==> src/rtl/lcd_pkg.sv <==
// rtl/lcd_pkg.sv - shared encodings, init nibbles, timing defaults and db field indices
package lcd_pkg;

  typedef enum logic [3:0] {
    ST_PWR_WAIT  = 4'd0,
    ST_INIT_NIB  = 4'd1,
    ST_INIT_WAIT = 4'd2,
    ST_IDLE      = 4'd3,
    ST_ARM       = 4'd4,
    ST_U_NIB     = 4'd5,
    ST_GAP       = 4'd6,
    ST_L_NIB     = 4'd7,
    ST_EXEC      = 4'd8,
    ST_DONE      = 4'd9
  } lcd_state_e;

  typedef enum logic [1:0] {
    PH_IDLE   = 2'd0,
    PH_SETUP  = 2'd1,
    PH_E_HIGH = 2'd2
  } strobe_phase_e;

  localparam logic [3:0] INIT_NIB_HI = 4'h3;
  localparam logic [3:0] INIT_NIB_LO = 4'h2;

  localparam int unsigned DEF_T_POWERUP    = 750000;
  localparam int unsigned DEF_T_INIT_LONG  = 205000;
  localparam int unsigned DEF_T_INIT_SHORT = 5000;
  localparam int unsigned DEF_T_INIT_40US  = 2000;
  localparam int unsigned DEF_T_SETUP      = 2;
  localparam int unsigned DEF_T_E_HIGH     = 12;
  localparam int unsigned DEF_T_GAP        = 50;
  localparam int unsigned DEF_T_EXEC       = 2000;
  localparam int unsigned DEF_CNT_W        = 20;

  localparam int RS_BIT = 9;
  localparam int RW_BIT = 8;

endpackage

==> src/rtl/lcd_nibble_strobe.sv <==
// rtl/lcd_nibble_strobe.sv - drives one nibble onto the LCD pins: setup, E high, release
module lcd_nibble_strobe
  import lcd_pkg::*;
(
  input  logic       clk,
  input  logic       reset,
  input  logic       start_i,
  input  logic [3:0] nibble_i,
  input  logic       rs_i,
  input  logic       rw_i,
  input  logic       tc_i,
  output logic       setup_o,
  output logic       e_high_o,
  output logic       done_o,
  output logic       lcd_e_o,
  output logic       lcd_rs_o,
  output logic       lcd_rw_o,
  output logic [3:0] sf_d_o
);

  strobe_phase_e phase_q, phase_d;
  logic          e_q, e_d;
  logic          rs_q, rs_d;
  logic          rw_q, rw_d;
  logic [3:0]    nib_q, nib_d;

  // Pins only change on start, so RS/RW/data stay put after E falls.
  always_comb begin
    phase_d = phase_q;
    e_d     = e_q;
    rs_d    = rs_q;
    rw_d    = rw_q;
    nib_d   = nib_q;
    done_o  = 1'b0;
    unique case (phase_q)
      PH_IDLE: begin
        if (start_i) begin
          phase_d = PH_SETUP;
          nib_d   = nibble_i;
          rs_d    = rs_i;
          rw_d    = rw_i;
        end
      end
      PH_SETUP: begin
        if (tc_i) begin
          phase_d = PH_E_HIGH;
          e_d     = 1'b1;
        end
      end
      PH_E_HIGH: begin
        if (tc_i) begin
          phase_d = PH_IDLE;
          e_d     = 1'b0;
          done_o  = 1'b1;
        end
      end
      default: begin
        phase_d = PH_IDLE;
        e_d     = 1'b0;
      end
    endcase
  end

  always_ff @(posedge clk or posedge reset) begin
    if (reset) begin
      phase_q <= PH_IDLE;
      e_q     <= 1'b0;
      rs_q    <= 1'b0;
      rw_q    <= 1'b0;
      nib_q   <= 4'h0;
    end else begin
      phase_q <= phase_d;
      e_q     <= e_d;
      rs_q    <= rs_d;
      rw_q    <= rw_d;
      nib_q   <= nib_d;
    end
  end

  assign setup_o  = (phase_q == PH_SETUP);
  assign e_high_o = (phase_q == PH_E_HIGH);
  assign lcd_e_o  = e_q;
  assign lcd_rs_o = rs_q;
  assign lcd_rw_o = rw_q;
  assign sf_d_o   = nib_q;

endmodule

==> src/rtl/lcd_instruction_tx.sv <==
// rtl/lcd_instruction_tx.sv - HD44780 4-bit power-on init and instruction serializer
module lcd_instruction_tx
  import lcd_pkg::*;
#(
  parameter int unsigned T_POWERUP    = DEF_T_POWERUP,
  parameter int unsigned T_INIT_LONG  = DEF_T_INIT_LONG,
  parameter int unsigned T_INIT_SHORT = DEF_T_INIT_SHORT,
  parameter int unsigned T_INIT_40US  = DEF_T_INIT_40US,
  parameter int unsigned T_SETUP      = DEF_T_SETUP,
  parameter int unsigned T_E_HIGH     = DEF_T_E_HIGH,
  parameter int unsigned T_GAP        = DEF_T_GAP,
  parameter int unsigned T_EXEC       = DEF_T_EXEC,
  parameter int unsigned CNT_W        = DEF_CNT_W
) (
  input  logic       clk,
  input  logic       reset,
  input  logic       next_instruction,
  input  logic [9:0] db,
  output logic       done,
  output logic       init_done,
  output logic       busy,
  output logic       lcd_e,
  output logic       lcd_rs,
  output logic       lcd_rw,
  output logic [3:0] sf_d
);

  lcd_state_e       state_q, state_d;
  logic [CNT_W-1:0] timer_q, timer_d;
  logic [1:0]       idx_q, idx_d;
  logic             init_done_q, init_done_d;
  logic [5:0]       cap_q, cap_d;

  logic             start;
  logic [3:0]       nib;
  logic             st_rs, st_rw;
  logic             sub_setup, sub_e, sub_done;
  logic             timed, tc;
  logic [CNT_W-1:0] limit;

  // One timer serves every timed phase; the strobe's phases take priority.
  always_comb begin
    timed = 1'b1;
    limit = '0;
    if (sub_setup) begin
      limit = CNT_W'(T_SETUP);
    end else if (sub_e) begin
      limit = CNT_W'(T_E_HIGH);
    end else begin
      unique case (state_q)
        ST_PWR_WAIT: limit = CNT_W'(T_POWERUP);
        ST_INIT_WAIT: begin
          unique case (idx_q)
            2'd0:    limit = CNT_W'(T_INIT_LONG);
            2'd1:    limit = CNT_W'(T_INIT_SHORT);
            default: limit = CNT_W'(T_INIT_40US);
          endcase
        end
        ST_GAP:  limit = CNT_W'(T_GAP);
        ST_EXEC: limit = CNT_W'(T_EXEC);
        default: timed = 1'b0;
      endcase
    end
  end

  assign tc      = timed && (timer_q == limit - 1'b1);
  assign timer_d = (start || tc || !timed) ? '0 : timer_q + 1'b1;

  always_comb begin
    state_d     = state_q;
    idx_d       = idx_q;
    init_done_d = init_done_q;
    cap_d       = cap_q;
    start       = 1'b0;
    nib         = INIT_NIB_HI;
    st_rs       = 1'b0;
    st_rw       = 1'b0;
    unique case (state_q)
      ST_PWR_WAIT: begin
        if (tc) begin
          start   = 1'b1;
          state_d = ST_INIT_NIB;
        end
      end
      ST_INIT_NIB: if (sub_done) state_d = ST_INIT_WAIT;
      ST_INIT_WAIT: begin
        if (tc) begin
          if (idx_q == 2'd3) begin
            init_done_d = 1'b1;
            state_d     = ST_IDLE;
          end else begin
            idx_d   = idx_q + 1'b1;
            start   = 1'b1;
            nib     = (idx_q == 2'd2) ? INIT_NIB_LO : INIT_NIB_HI;
            state_d = ST_INIT_NIB;
          end
        end
      end
      ST_IDLE: if (next_instruction) state_d = ST_ARM;
      // db trails the strobe by one cycle, so it is sampled here.
      ST_ARM: begin
        cap_d   = {db[RS_BIT], db[RW_BIT], db[3:0]};
        start   = 1'b1;
        nib     = db[7:4];
        st_rs   = db[RS_BIT];
        st_rw   = db[RW_BIT];
        state_d = ST_U_NIB;
      end
      ST_U_NIB: if (sub_done) state_d = ST_GAP;
      ST_GAP: begin
        if (tc) begin
          start   = 1'b1;
          nib     = cap_q[3:0];
          st_rs   = cap_q[5];
          st_rw   = cap_q[4];
          state_d = ST_L_NIB;
        end
      end
      ST_L_NIB: if (sub_done) state_d = ST_EXEC;
      ST_EXEC:  if (tc) state_d = ST_DONE;
      ST_DONE:  state_d = ST_IDLE;
      default:  state_d = ST_PWR_WAIT;
    endcase
  end

  always_ff @(posedge clk or posedge reset) begin
    if (reset) begin
      state_q     <= ST_PWR_WAIT;
      timer_q     <= '0;
      idx_q       <= 2'd0;
      init_done_q <= 1'b0;
      cap_q       <= 6'h00;
    end else begin
      state_q     <= state_d;
      timer_q     <= timer_d;
      idx_q       <= idx_d;
      init_done_q <= init_done_d;
      cap_q       <= cap_d;
    end
  end

  lcd_nibble_strobe u_strobe (
    .clk      (clk),
    .reset    (reset),
    .start_i  (start),
    .nibble_i (nib),
    .rs_i     (st_rs),
    .rw_i     (st_rw),
    .tc_i     (tc),
    .setup_o  (sub_setup),
    .e_high_o (sub_e),
    .done_o   (sub_done),
    .lcd_e_o  (lcd_e),
    .lcd_rs_o (lcd_rs),
    .lcd_rw_o (lcd_rw),
    .sf_d_o   (sf_d)
  );

  assign done      = (state_q == ST_DONE);
  assign init_done = init_done_q;
  assign busy      = (state_q == ST_ARM) || (state_q == ST_U_NIB) || (state_q == ST_GAP) ||
                     (state_q == ST_L_NIB) || (state_q == ST_EXEC);

endmodule
==> config.mk <==
export PLATFORM = ihp-sg13g2
export DESIGN_NAME = lcd_instruction_tx
export DESIGN_NICKNAME = d
export VERILOG_FILES = /design/src/rtl/lcd_pkg.sv /design/src/rtl/lcd_nibble_strobe.sv /design/src/rtl/lcd_instruction_tx.sv
export SDC_FILE = /design/constraint.sdc
export NUM_CORES = 1
export LEC_CHECK = 0
export BUFFER_PORTS_ARGS = -buffer_cell sg13g2_buf_2
export CORE_ASPECT_RATIO = 1.5
export CORE_MARGIN = 35
export CORE_UTILIZATION = 54
export DETAILED_ROUTE_END_ITERATION = 8
export PLACE_DENSITY = 0.83
export SYNTH_ARGS = -nofsm -noshare
export SYNTH_HDL_FRONTEND = slang
export SYNTH_SLANG_ARGS = --single-unit
==> constraint.sdc <==
create_clock -name clk -period 1.85 [get_ports clk]
set_clock_uncertainty 0.05 [all_clocks]
set_input_delay 0.185 -clock clk [delete_from_list [all_inputs] [get_ports clk]]
set_output_delay 0.185 -clock clk [all_outputs]
set_load 0.02 [all_outputs]
[Yosys cells after proc, flatten, opt, wreduce, memory -nomap -nowiden]
Index checks and enable logic that the tools add are counted.
Word-level totals
  flip-flop bits (word level): 42
  input port bits: 13
Cells by class
  add/sub/neg operators: 3
  equal/unequal tests: 26
  muxes and demuxes: 39
  bitwise gates (word level): 2
  reductions and logical operators: 19
Operators by type and width (number)
  20-bit one-hot mux with 4 select lines: 1
  20-bit two-way mux: 3
  4-bit one-hot mux with 10 select lines: 1
  4-bit two-way mux: 9
  18-bit one-hot mux with 2 select lines: 1
  20-bit by 1-bit adder with 20-bit output, second input constant: 1
  20-bit equality test: 1
  20-bit by 1-bit subtractor with 20-bit output, second input constant: 1
  2-bit inequality test, second input constant: 9
  4-bit by 3-bit equality test with 1-bit output, second input constant: 4
  1-bit two-way mux: 14
  4-bit one-hot mux with 3 select lines: 1
  3-bit AND reduction: 4
  4-bit by 2-bit equality test with 1-bit output, second input constant: 2
  4-bit equality test, second input constant: 2
  2-bit two-way mux: 4
  8-bit AND reduction: 1
  2-bit equality test, second input constant: 3
  1-bit logical OR: 6
  1-bit one-hot mux with 3 select lines: 2
  2-bit one-hot mux with 3 select lines: 1
  2-bit by 1-bit equality test with 1-bit output, second input constant: 2
  4-bit by 1-bit equality test with 1-bit output, second input constant: 1
  2-bit logical NOT: 2
  other kinds (10): 13

[Logic depth before layout (Yosys ltp)]
Gate-level depths: netlist (run 1).
  word-level depth: 13
  depth in mapped cells: 12
  depth with buffers taken out: 8

[Cells and area by module]
Synthesis (run 1) repeated with hierarchy kept, for this count alone.
Unflattened totals
  cell total of the unflattened synthesis: 299
  area, all modules: 4644.8 um2
Modules (own cells, without submodules)
  lcd_instruction_tx: instances 1, cells each 272, area each 3969.8 um2, sequential area each 1616.6 um2
  lcd_nibble_strobe: instances 1, cells each 27, area each 675.0 um2, sequential area each 440.9 um2

[Worst setup path before layout (run 1)]
Ideal clock, no wire load.
  path type: flip-flop to flip-flop
  start: register u_strobe.phase_q[0]
  end: register idx_q[0]
  library setup time: 122 ps
  data arrival time: 1572 ps
  data required time: 1678 ps
  setup slack: 106 ps
  stages on the path, launching flop included: 11
  buffers on the path: 2
  period minus slack after synthesis: 1744 ps
  cell sequence: dfrbpq_1 buf_16 xnor2_1 nand3b_1 o21ai_1 nand3_1 nor4_2 and3_1 buf_8 and3_2 mux2_1
Between the ends
  longest elaborated chain between the ends: 7
  elaborated cells between the ends (all ways): 10
RTL lines
  start, declared: line lcd_nibble_strobe.sv:21  | strobe_phase_e phase_q, phase_d;
  start signal, assigned: line lcd_nibble_strobe.sv:72  | phase_q <= phase_d;
  2-bit equality test: line lcd_nibble_strobe.sv:81  | assign e_high_o = (phase_q == PH_E_HIGH);
  20-bit two-way mux: line lcd_instruction_tx.sv:47  | end else if (sub_e) begin
  20-bit two-way mux: line lcd_instruction_tx.sv:45  | if (sub_setup) begin
  20-bit by 1-bit subtractor with 20-bit output: line lcd_instruction_tx.sv:66  | assign tc = timed && (timer_q == limit - 1'b1);
  20-bit equality test: line lcd_instruction_tx.sv:66
  1-bit logical AND (*): line lcd_instruction_tx.sv:66
  3-bit AND reduction (no source line) (*)
  end signal, assigned: line lcd_instruction_tx.sv:136  | idx_q <= idx_d;
  end, declared: line lcd_instruction_tx.sv:30  | logic [1:0] idx_q, idx_d;
Every way passes the cells marked *; elsewhere a longest branch is shown, timed or not.
A chain may end at the register's enable or synchronous reset.

[Worst setup path after layout (run 1)]
  start: register state_q[3]
  end: register state_q[1]
Between the ends
  longest elaborated chain between the ends: 11
  elaborated cells between the ends (all ways): 32
RTL lines
  start, declared: line lcd_instruction_tx.sv:28  | lcd_state_e state_q, state_d;
  start signal, assigned: line lcd_instruction_tx.sv:134  | state_q <= state_d;
  4-bit equality test, or another cell as far along: line lcd_instruction_tx.sv:50, lcd_instruction_tx.sv:78
  20-bit one-hot mux with 4 select lines: line lcd_instruction_tx.sv:50  | unique case (state_q)
  20-bit two-way mux: line lcd_instruction_tx.sv:47
  20-bit two-way mux: line lcd_instruction_tx.sv:45
  20-bit by 1-bit subtractor with 20-bit output: line lcd_instruction_tx.sv:66
  20-bit equality test: line lcd_instruction_tx.sv:66
  1-bit logical AND: line lcd_instruction_tx.sv:66
  1-bit two-way mux: line lcd_nibble_strobe.sv:51  | if (tc_i) begin
  1-bit two-way mux: line lcd_nibble_strobe.sv:35  | unique case (phase_q)
  2-bit inequality test (no source line)
  8-bit AND reduction (no source line)
Several ways; a longest one is shown, not always the timed one.

==> summary.md, run 1 <==
| Metric | Value |
|---|---|
| Max-fanout violation count | 0 |
| Hold Startpoint | db[0] |
| Setup violators final | 0 |
| DRC errors left | 0 |
| Post-Syn Instances | just over 300 |
| CTS max path bufs | 2 |
| Vias | 2526 |
| FF-to-FF End | state_q[1] |
| Dpl hpwl | 7430 um |
| Seq pwr share | 74.2% |
| Hold EP | cap_q[0] |
| Final period utilization | between 90% and 100% |
| Synth area leaders | dfrbpq_1 43%, nor2_1 5.2%, o21ai_1 5.2% |
| Avg Inst Size Synth | 15.5 um^2 |
| FF+latch count, synth | 42 |
| Depth of the most critical reg-to-reg path | 10 |
| Cell-internal power | 1.40 mW |
| Gate power share | 1.5% |
| Layout filler cell count | approximately 420 |
| Remaining Overflow, GRT | 0 |
| Post-layout util | 65.6% |
| Die width | 147 um |
| Final cell count without fillers | just under 400 |
| Mapped Area | 0.00475 mm^2 |
| Drt pass-1 iters | 4 |
| Die area | 0.0271 mm^2 |
| Worst R2R Start | state_q[3] |
| Slew margin rel. | 87.9% |
| Gr usage total | approximately 4.8% |
| Root buffer cell | buf_4 |
| Flop-to-flop setup slack | between 0.07 and 0.08 ns |
| TritonCTS Buffers | 9 |
| Number of global-route vias before repair | 2320 |
| First-pass GRT wire length | 14900 um |
| Maximum vdd drop | approximately 2.2 mV |
| Leak | 208 nW |
| Min-delay worst type | input pin to flop |
| Sink Count | 42 |
| Slowest cell on the critical path | dfrbpq_2 |
| Crit path launch type | flop |
| Cells on Worst Hold Path | 3 |
| Post-synthesis sequential area ratio | 43.3% |
| F_max | approximately 0.56 GHz |
| Yosys Warn Count | 1 |
| Metal4 routed WL | 742 um |
| Status | complete, no violations |
| CTS tree | done |
| CP max stage delay | 0.24 ns |
| Io pins | 23 |
| Gp weighted congestion | 0.501 |
| Final hold vios | 0 |
| Port Buf Inserts | 22 |
| Via density per instance | approximately 6.5 |
| Most frequent cells in the layout | 38 x buf_1, 35 x dfrbpq_1, 34 x buf_2, 30 x nand2_1, 30 x nor2_1 |
| Synth-to-Final Area Change | 15.5% |
| Slew Viols, Final | 0 |
| Final antenna-violating net count | 0 |
| Sw Pwr | 0.220 mW |
| Die height | 185 um |
| # Taps | 0 |
| Wire length per cell | roughly 25 um |
| RSZ-0062 raised after global routing | no |
| Total power | 1.62 mW |
| Row cnt | 29 |
| Metal3 WL | between 3000 and 4000 um |
| Top layer in use | Metal5 |
| WL Metal2 | 5190 um |
| CP required | about 1.9 ns |
| Initial antenna violation count | 0 |
| Final WL | 9570 um |
| Worst slew pin tran | between 0.3 and 0.4 ns |
| Commonest non-fill, non-tap cell in the layout | buf_1 |
| Tmin final | 1.78 ns |
| H-tree depth | 3 |
| Post-synth top area cell | dfrbpq_1 |
| CP Class | flop to flop |
| Final net count | 396 |
| Crit path top cell by count | nor4_2 |
| Post-synth top area share | 43.3% |
| Sw Share | 13.6% |
| Pin count of the biggest net entering global routing | 9 |
| Library cells used by synthesis | 33 |
| Worst-Skew Late Latency | 0.23 ns |
| Syn Nets | 320 |
| P per Cell Area | 295 mW/mm^2 |
| Core Region | around 0.0084 mm^2 |
| Share of layout cells above drive strength 1 | 18.6% |
| Max FO, Critical Path | 8 |
| Synth Flop Type | dfrbpq_1 |
| WP data arrival | 1.80 ns |
| Max Cap Viol | 0 |
| Crit-path cells | nand2b_1 -> o21ai_1 -> nor4_2 -> mux2_1 -> nor4_2 -> buf_2 -> buf_1 -> a21oi_1 -> a21o_1 -> a221oi_1 |
| Antenna diode count | 0 |
| Initial Utilization | 56.8% |
| Crit. End Element | flop |
| Reg clk slew, reported paths | 0.04 ns |
| Clock share of power | 24.2% |
| DR iter-0 viols | 187 |
| Placed Cells | 362 |
## kinds of logic (layout without fill, tap and decap cells)
family                 Yosys count  count (layout)  share of synthesized area [%]
AO/OA/AOI/OAI                   59              59                           12.6
XOR/XNOR                        22              22                           6.72
buffers and inverters           31             111                           5.92
flip-flops                      42              42                           43.3
multiplexers                    11              11                           4.20
AND/OR/NAND/NOR                142             142                           27.3
## final cells by class
class	instances	area (um^2)	area share, %
Sequential cell	42	2070	37.7
Timing Repair Buffer	80	719	13.1
Clock inverter	6	32.7	0.595
Inverter	16	87.1	1.59
Clock buffer	9	131	2.38
Multi-Input combinational cell	234	2450	44.6
## power groups by stage
stage | clock network, mW | registers (mW) | logic (mW)
2_1_floorplan | 0 | 1.22 | 0.00933
3_5_place_dp | 0 | 1.22 | 0.0244
5_1_grt | 0.437 | 1.20 | 0.0268
4_1_cts | 0.405 | 1.20 | 0.0244
6_report | 0.393 | 1.20 | 0.0245
3_3_place_gp | 0 | 1.22 | 0.0237
## flip-flops by register name (all words and copies together) (netlist names)
signal,cells
cap_q,6
idx_q,2
init_done,1
state_q,4
timer_q,20
u_strobe.lcd_e_o,1
u_strobe.lcd_rs_o,1
u_strobe.lcd_rw_o,1
u_strobe.phase_q,2
u_strobe.sf_d_o,4
## Yosys cell counts, types with 9 or more instances
master,count
a21o_1,9
a21oi_1,14
dfrbpq_1,42
inv_1,16
mux2_1,11
nand2_1,31
nand3_1,15
nor2_1,34
nor2b_1,11
o21ai_1,27
xnor2_1,12
xor2_1,10
## through the flow
step / hold slack (ns) / worst slack [ns] / setup TNS [ns] / instance area [um^2]
after global placement: 0.226 / 0.0251 / 0 / 5140
final: 0.0760 / 0.0747 / 0 / 5490
after floorplan: 0.227 / 0.106 / 0 / 4750
after global routing: 0.0591 / 0.00206 / 0 / 5490
after detailed placement: 0.226 / -0.265 / -2.90 / 5150
after CTS: 0.0581 / 0.00358 / 0 / 5370
## routing by layer
| metal | vias to the layer above | track usage [%] |
|---|---|---|
| Metal5 | - | 0 |
| Metal4 | 2 | 0.297 |
| Metal3 | 127 | 6.33 |
| Metal2 | 1148 | 13.4 |
| Metal1 | 1249 | - |
## critical path, delay by kind of cell, from the launching register on
kind / cells / cell delay (ns)
buf+inv: 2 / 0.24
compound gates: 4 / 0.48
simple gates: 3 / 0.42
flops: 1 / 0.24
mux: 1 / 0.20
## how the worst max path moves through the flow
stage,from,end,slack [ns],depth (start not counted)
floorplan,u_strobe.phase_q[0],idx_q[0],0.11,10
global placement,state_q[1],timer_q[14],0.03,10
detailed placement,state_q[1],timer_q[2],-0.26,11
CTS,state_q[3],u_strobe.sf_d_o[2],0.004,10
global route,state_q[3],state_q[1],0.002,10
finish,state_q[3],state_q[1],0.07,10
## timing repair
| action | CTS | global route |
|---|---|---|
| hold buffers | 0 | 0 |
| gates resized for setup | 3 | 25 |
| setup buffers | 4 | 6 |
| gates cloned | 0 | 0 |
| pin swaps | 2 | 10 |
| setup endpoints to repair | 22 | 35 |
No activity file was read; power rests on OpenSTA's default activity.
==> run 2: changes to the inputs <==
--- a/config.mk
+++ b/config.mk
@@ -7,7 +7,7 @@
 export LEC_CHECK = 0
 export BUFFER_PORTS_ARGS = -buffer_cell sg13g2_buf_2
 export CORE_ASPECT_RATIO = 1.5
-export CORE_MARGIN = 35
+export CORE_MARGIN = 17
 export CORE_UTILIZATION = 54
 export DETAILED_ROUTE_END_ITERATION = 8
 export PLACE_DENSITY = 0.83
==> run 2 against run 1 <==
Maximum frequency rose by 1.9%. Critical path depth rose by 1. Non-clock buffer count fell by 3. Critical path type unchanged. Critical endpoint is now state_q[2]. Largest power group unchanged.
==> summary.md, run 2 (synthesis results as in run 1) <==
| Metric | Value |
|---|---|
| H-tree depth | 3 (unchanged) |
| Status | complete, no violations (unchanged) |
| Crit path launch type | flop (unchanged) |
| Max-fanout violation count | 0 (unchanged) |
| Io pins | 23 (unchanged) |
| Setup violators final | 0 (unchanged) |
| CTS max path bufs | 2 (unchanged) |
| Reg clk slew, reported paths | 0.05 ns (was 0.04 ns) |
| Top Registers | timer_q x20, cap_q x6 (unchanged) |
| Seq pwr share | 74.1% (was 74.2%) |
| Final hold vios | 0 (unchanged) |
| Vias | 2472 (was 2526) |
| Final antenna-violating net count | 0 (unchanged) |
| Hold EP | cap_q[0] (unchanged) |
| Max Cap Viol | 0 (unchanged) |
| Dpl hpwl | 7110 um (was 7430 um) |
| Final period utilization | 94.2% (was 96.0%) |
| Cells on Worst Hold Path | 3 (unchanged) |
| Crit. End Element | flop (unchanged) |
| Die width | 111 um (was 147 um) |
| Core Region | 0.00831 mm^2 (was 0.00837 mm^2) |
| Root buffer cell | buf_4 (unchanged) |
| Max FFs per register | 20 (unchanged) |
| Gate power share | 1.5% (about the same) |
| Pin count of the biggest net entering global routing | 9 (unchanged) |
| Leak | 203 nW (was 208 nW) |
| Post-layout util | 65.5% (was 65.6%) |
| Worst slew pin tran | 0.330 ns (was 0.304 ns) |
| Number of global-route vias before repair | 2302 (was 2320) |
| DR iter-0 viols | 319 (was 187) |
| Total power | 1.62 mW (about the same) |
| Metal4 routed WL | 816 um (was 742 um) |
| Gr usage total | 7.94% (was 4.79%) |
| Row cnt | 29 (unchanged) |
| Layout filler cell count | 436 (was 422) |
| Setup_tns | 0 ns (unchanged) |
| Worst R2R Start | state_q[1] (was state_q[3]) |
| Worst-Skew Late Latency | 0.23 ns (about the same) |
| Die height | 149 um (was 185 um) |
| Antenna diode count | 0 (unchanged) |
| Maximum vdd drop | 2.23 mV (was 2.25 mV) |
| Initial antenna violation count | 0 (unchanged) |
| Most frequent cells in the layout | 38 x buf_1, 36 x dfrbpq_1, 35 x buf_2, 32 x nor2_1, 29 x nand2_1 (was 38 x buf_1, 35 x dfrbpq_1, 34 x buf_2, 30 x nand2_1, 30 x nor2_1) |
| CTS tree | done (unchanged) |
| First-pass GRT wire length | 14500 um (was 14900 um) |
| Share of layout cells above drive strength 1 | 18.0% (was 18.6%) |
| Final net count | 393 (was 396) |
| Via density per instance | 6.44 (was 6.53) |
| Tmin final | 1.74 ns (was 1.78 ns) |
| CP required | 1.91 ns (was 1.88 ns) |
| Cell-internal power | 1.40 mW (about the same) |
| Sw Share | 13.7% (was 13.6%) |
| Flop-to-flop setup slack | 0.11 ns (was 0.07 ns) |
| Remaining Overflow, GRT | 0 (unchanged) |
| WP data arrival | 1.80 ns (about the same) |
| TritonCTS Buffers | 9 (unchanged) |
| Top reg by flops | timer_q (unchanged) |
| CP Class | flop to flop (unchanged) |
| Clock share of power | 24.3% (was 24.2%) |
| Initial Utilization | 57.2% (was 56.8%) |
| Slew Viols, Final | 0 (unchanged) |
| Drt pass-1 iters | 4 (unchanged) |
| Commonest non-fill, non-tap cell in the layout | buf_1 (unchanged) |
| P per Cell Area | 298 mW/mm^2 (was 295 mW/mm^2) |
| Max FO, Critical Path | 8 (unchanged) |
| # Taps | 0 (unchanged) |
| Metal3 WL | 3260 um (was 3610 um) |
| Sw Pwr | 0.221 mW (was 0.220 mW) |
| Gp weighted congestion | 0.573 (was 0.501) |
| Hold buffer count at CTS | 0 (unchanged) |
| Sink Count | 42 (unchanged) |
| F_max | 0.574 GHz (was 0.563 GHz) |
| WL Metal2 | 5050 um (was 5190 um) |
| FF-to-FF End | state_q[2] (was state_q[1]) |
| Synth-to-Final Area Change | 14.5% (was 15.5%) |
| Port Buf Inserts | 22 (unchanged) |
| Slew margin rel. | 86.9% (was 87.9%) |
| Depth of the most critical reg-to-reg path | 11 (was 10) |
| DRC errors left | 0 (unchanged) |
| Hold Startpoint | db[0] (unchanged) |
| Wire length per cell | 23.8 um (was 24.7 um) |
| Min-delay worst type | input pin to flop (unchanged) |
| Die area | 0.0165 mm^2 (was 0.0271 mm^2) |
| Final WL | 9140 um (was 9570 um) |
## run 2: cell types whose count changed in the layout (fill, tap and decap cells not counted), sizes merged
cell	before	now
buf	89	86
## run 2: worst max path at each step
stage,start,to,cells after the start
2_1_floorplan,u_strobe.phase_q[0],idx_q[0],10
3_3_place_gp,state_q[1],u_strobe.lcd_rs_o,11
3_5_place_dp,state_q[1],u_strobe.lcd_rw_o,11
4_1_cts,state_q[1],state_q[2],11
5_1_grt,state_q[3],u_strobe.lcd_rs_o,10
6_report,state_q[1],state_q[2],11
## run 2: timing repair
action,CTS,global route
cloned,0,0
setup endpoints to repair,31,36
pin swaps,2,8
resized for setup,2,23
setup buffers,4,6
## run 2: metal layers
layer / share of wire [%] / track usage, %
Metal2: 55 / 23.7
Metal3: 36 / 9.64
Metal4: 8.9 / 0.472
Metal5: 0.098 / 0
## run 2: area by class of cell
| cell class | count | area [um^2] | area share [%] |
|---|---|---|---|
| inverter | 16 | 87.1 | 1.60 |
| timing repair buffer | 77 | 660 | 12.1 |
| sequential | 42 | 2070 | 38.0 |
| clock buffer | 9 | 131 | 2.40 |
| multi-input combinational | 234 | 2460 | 45.3 |
| clock inverter | 6 | 32.7 | 0.600 |
## run 2: per-stage QoR
| step | area, um^2 | hold slack, ns | setup slack, ns | cells |
|---|---|---|---|---|
| after CTS | 5310 | 0.0514 | 0.0141 | 378 |
| final | 5440 | 0.0577 | 0.107 | 384 |
| after global placement | 5110 | 0.226 | -0.0739 | 359 |
| after global routing | 5440 | 0.0411 | -0.00782 | 384 |
| after detailed placement | 5110 | 0.249 | -0.0841 | 359 |
| after floorplan | 4750 | 0.227 | 0.106 | 307 |
## run 2: critical path, cell delays in order (launching register included)
cell and delay, ns:
dfrbpq_2 0.21, buf_8 0.09, nor2b_1 0.15, a22oi_1 0.13, o21ai_1 0.14, xnor2_1 0.08
a221oi_1 0.14, buf_2 0.14, nand3_1 0.10, buf_2 0.16, o21ai_1 0.15, a21oi_1 0.09
## run 2: power groups by stage
stage | Combinational [mW] | Sequential (mW) | Clock, mW
after floorplan | 0.00933 | 1.22 | 0
after global placement | 0.0245 | 1.22 | 0
after detailed placement | 0.0249 | 1.22 | 0
after CTS | 0.0252 | 1.20 | 0.401
after global routing | 0.0273 | 1.20 | 0.449
final | 0.0250 | 1.20 | 0.394
==> run 3: changes to the inputs <==
--- a/config.mk
+++ b/config.mk
@@ -5,6 +5,7 @@
 export SDC_FILE = /design/constraint.sdc
 export NUM_CORES = 1
 export LEC_CHECK = 0
+export ABC_AREA = 1
 export BUFFER_PORTS_ARGS = -buffer_cell sg13g2_buf_2
 export CORE_ASPECT_RATIO = 1.5
 export CORE_MARGIN = 17
==> run 3 against run 2 <==
The run now ends with setup timing unresolved. Core utilization up 0.44 points. Register-to-register slack got worse by 0.17 ns. Clock power rose by 4%. Setup slack got worse by 0.17 ns. Critical endpoint is now u_strobe.sf_d_o[0]. Largest power group unchanged. Highest routed layer is now Metal4.
==> summary.md, run 3 <==
| Metric | Value |
|---|---|
| Status | finished, violations left (was complete, no violations) |
| Violated checks | setup timing |
| CTS max path bufs | 2 (unchanged) |
| FF-to-FF End | u_strobe.sf_d_o[0] (was state_q[2]) |
| Placed cell areas | 0.00524 mm^2 (was 0.00511 mm^2) |
| Number of global-route vias before repair | 2432 (was 2302) |
| Mapped Area | 0.00482 mm^2 (was 0.00475 mm^2) |
| Die area | 0.0166 mm^2 (was 0.0165 mm^2) |
| Worst slew pin tran | 0.255 ns (was 0.330 ns) |
| Library cells used by synthesis | 28 (was 33) |
| Synth area leaders | dfrbpq_1 43%, nand2_1 13%, nor2_1 6.2% (was dfrbpq_1 43%, nor2_1 5.2%, o21ai_1 5.2%) |
| Leak | 214 nW (was 203 nW) |
| Cells on Worst Hold Path | 3 (unchanged) |
| Sequential cell area | 0.00207 mm^2 (about the same) |
| Worst R2R Start | state_q[1] (unchanged) |
| Antenna diode count | 0 (unchanged) |
| Layout filler cell count | 466 (was 436) |
| CTS tree | done (unchanged) |
| Post-synthesis sequential area ratio | 42.7% (was 43.3%) |
| Hold buffer count at CTS | 0 (unchanged) |
| CP required | 1.91 ns (about the same) |
| Crit. End Element | flop (unchanged) |
| Initial antenna violation count | 0 (unchanged) |
| Top Registers | timer_q x20, cap_q x6 (unchanged) |
| Wire length per cell | 21.6 um (was 23.8 um) |
| Slew margin rel. | 89.8% (was 86.9%) |
| Cell with the most instances after synthesis | nand2_1 (was dfrbpq_1) |
| Port Buf Inserts | 22 (unchanged) |
| Max FO, Critical Path | 7 (was 8) |
| Post-route design area | 0.00574 mm^2 (was 0.00544 mm^2) |
| Crit path launch type | flop (unchanged) |
| Commonest non-fill, non-tap cell in the layout | nand2_1 (was buf_1) |
| TritonCTS Buffers | 9 (unchanged) |
| Min-delay worst type | input pin to flop (unchanged) |
| P per Cell Area | 283 mW/mm^2 (was 298 mW/mm^2) |
| Die height | 150 um (was 149 um) |
| Leading cell types by count after synthesis | 84 x nand2_1, 42 x dfrbpq_1, 41 x nor2_1 (was 42 x dfrbpq_1, 34 x nor2_1, 31 x nand2_1) |
| CP max stage delay | 0.21 ns (about the same) |
| Hold Startpoint | db[9] (was db[0]) |
| Via density per instance | 6.11 (was 6.44) |
| Post-synth top area cell | dfrbpq_1 (unchanged) |
| H-tree depth | 3 (unchanged) |
| DRC errors left | 0 (unchanged) |
| FF+latch count, synth | 42 (unchanged) |
| Synth-to-Final Area Change | 19.2% (was 14.5%) |
| Slew Viols, Final | 0 (unchanged) |
| Setup_tns | -0.280 ns (was 0 ns) |
| Remaining Overflow, GRT | 0 (unchanged) |
| # Taps | 0 (unchanged) |
| Initial Utilization | 55.3% (was 57.2%) |
| Dpl hpwl | 7120 um (was 7110 um) |
| Reg clk slew, reported paths | 0.05 ns (about the same) |
| Yosys Warn Count | 1 (unchanged) |
| Footprint of the multi-input gates | 0.00251 mm^2 (was 0.00246 mm^2) |
| Tmin final | 1.91 ns (was 1.74 ns) |
| Final antenna-violating net count | 0 (unchanged) |
| Gr usage total | 7.87% (was 7.94%) |
| WP data arrival | 1.97 ns (was 1.80 ns) |
| Avg Inst Size Synth | 13.5 um^2 (was 15.5 um^2) |
| Sink Count | 42 (unchanged) |
| F_max | 0.524 GHz (was 0.574 GHz) |
| Flop-to-flop setup slack | -0.06 ns (was 0.11 ns) |
| Drt pass-1 iters | 4 (unchanged) |
| Post-synth top area share | 42.7% (was 43.3%) |
| Vias | 2762 (was 2472) |
| Final hold vios | 0 (unchanged) |
| Crit-path cells | buf_1 -> nor2_2 -> nand3_1 -> buf_4 -> nand3_1 -> xnor2_1 -> nor2_1 -> nand2_1 -> nor2_2 -> nand3_1 -> buf_8 -> inv_8 -> nand2b_2 -> nand2_2 -> nand2_2 -> buf_4 -> inv_4 -> nand2_1 -> nand2_1 (was buf_8 -> nor2b_1 -> a22oi_1 -> o21ai_1 -> xnor2_1 -> a221oi_1 -> buf_2 -> nand3_1 -> buf_2 -> o21ai_1 -> a21oi_1) |
| Slowest cell on the critical path | dfrbpq_2 (unchanged) |
| Final WL | 9770 um (was 9140 um) |
| Depth of the most critical reg-to-reg path | 19 (was 11) |
| First-pass GRT wire length | 14500 um (about the same) |
| Root buffer cell | buf_4 (unchanged) |
| Pin count of the biggest net entering global routing | 9 (unchanged) |
| Share of layout cells above drive strength 1 | 24.6% (was 18.0%) |
| Final net count | 461 (was 393) |
| Post-Syn Instances | 357 (was 307) |
| Synth Flop Type | dfrbpq_1 (unchanged) |
| Syn Nets | 370 (was 320) |
| Hold EP | cap_q[5] (was cap_q[0]) |
| Max Cap Viol | 0 (unchanged) |
| Row cnt | 30 (was 29) |
| Top reg by flops | timer_q (unchanged) |
| Final period utilization | 103% (was 94.2%) |
| Final Worst Setup Slack | -0.0591 ns (was 0.107 ns) |
| Die width | 111 um (about the same) |
| Core Region | 0.00871 mm^2 (was 0.00831 mm^2) |
| Setup violators final | 7 (was 0) |
| CP Class | flop to flop (unchanged) |
| Most frequent cells in the layout | 72 x nand2_1, 48 x buf_1, 43 x inv_1, 38 x nor2_1, 37 x dfrbpq_1 (was 38 x buf_1, 36 x dfrbpq_1, 35 x buf_2, 32 x nor2_1, 29 x nand2_1) |
| Gp weighted congestion | 0.458 (was 0.573) |
| DR iter-0 viols | 210 (was 319) |
| Max-fanout violation count | 0 (unchanged) |
| Maximum vdd drop | 4.90 mV (was 2.23 mV) |
| Max FFs per register | 20 (unchanged) |
| Io pins | 23 (unchanged) |
| RSZ-0062 raised after global routing | yes |
| Worst-Skew Late Latency | 0.24 ns (was 0.23 ns) |
[run 3: metrics by stage]
stage                     worst slack, ns  power (mW)  util [%]  hold slack [ns]  std cells
after CTS                        -0.00872        1.63      62.6           0.0841        428
after global routing               -0.186        1.67      65.9           0.0693        452
final                             -0.0591        1.62      65.9           0.0924        452
after detailed placement          -0.0529        1.23      60.2            0.232        409
after global placement            -0.0231        1.23      60.2            0.221        409
after floorplan                     0.172        1.21         -            0.227        357
[run 3: worst max-delay path by stage]
stage,startpoint,cells after the start,end,slack [ns]
after floorplan,state_q[0],20,u_strobe.sf_d_o[0],0.17
after global placement,state_q[1],14,timer_q[16],-0.02
after detailed placement,state_q[1],16,timer_q[16],-0.05
after CTS,state_q[1],20,u_strobe.sf_d_o[0],-0.009
after global routing,state_q[1],19,u_strobe.sf_d_o[0],-0.19
final,state_q[1],19,u_strobe.sf_d_o[0],-0.06
[run 3: final cells by class]
cell class | instances | share of cell area, %
inverter | 43 | 4.65
clock inverter | 6 | 0.569
sequential | 42 | 36.0
clock buffer | 9 | 2.28
timing repair buffer | 85 | 12.8
multi-input combinational | 267 | 43.7
[run 3: cells by family (layout without fill, tap and decap cells)]
kind of cell / Yosys count / after routing / synth area share, %
mux: 4 / 4 / 1.51
buf+inv: 48 / 143 / 7.12
compound gates: 37 / 37 / 7.19
flops: 42 / 42 / 42.7
simple gates: 222 / 222 / 40.3
xor+xnor: 4 / 4 / 1.21
[run 3: worst max-delay path: cells and delay by family (launching register included)]
family,cells,cell delay (ns)
simple gates,12,0.92
buf+inv,6,0.47
flops,1,0.21
xor+xnor,1,0.14
[run 3: metal layers]
metal | routed length [um] | GRT usage, % | vias to the layer above
Metal1 | - | - | 1370
Metal2 | 5500 | 23.6 | 1233
Metal3 | 3240 | 9.32 | 159
Metal4 | 1030 | 0.615 | 0
Metal5 | 0 | 0 | -
[run 3: what timing repair did]
action                                  CTS  global route
endpoints found under the setup margin   22            32
gates resized for setup                   5            28
setup buffers                             4            24
pin swaps                                 3            11
gates cloned                              0             0
[run 3: report_power, final]
| group | switching, mW | internal, mW |
|---|---|---|
| registers | 0 | 1.19 |
| clock network | 0.220 | 0.189 |
| logic | 0.0143 | 0.00897 |
| total | 0.235 | 1.39 |
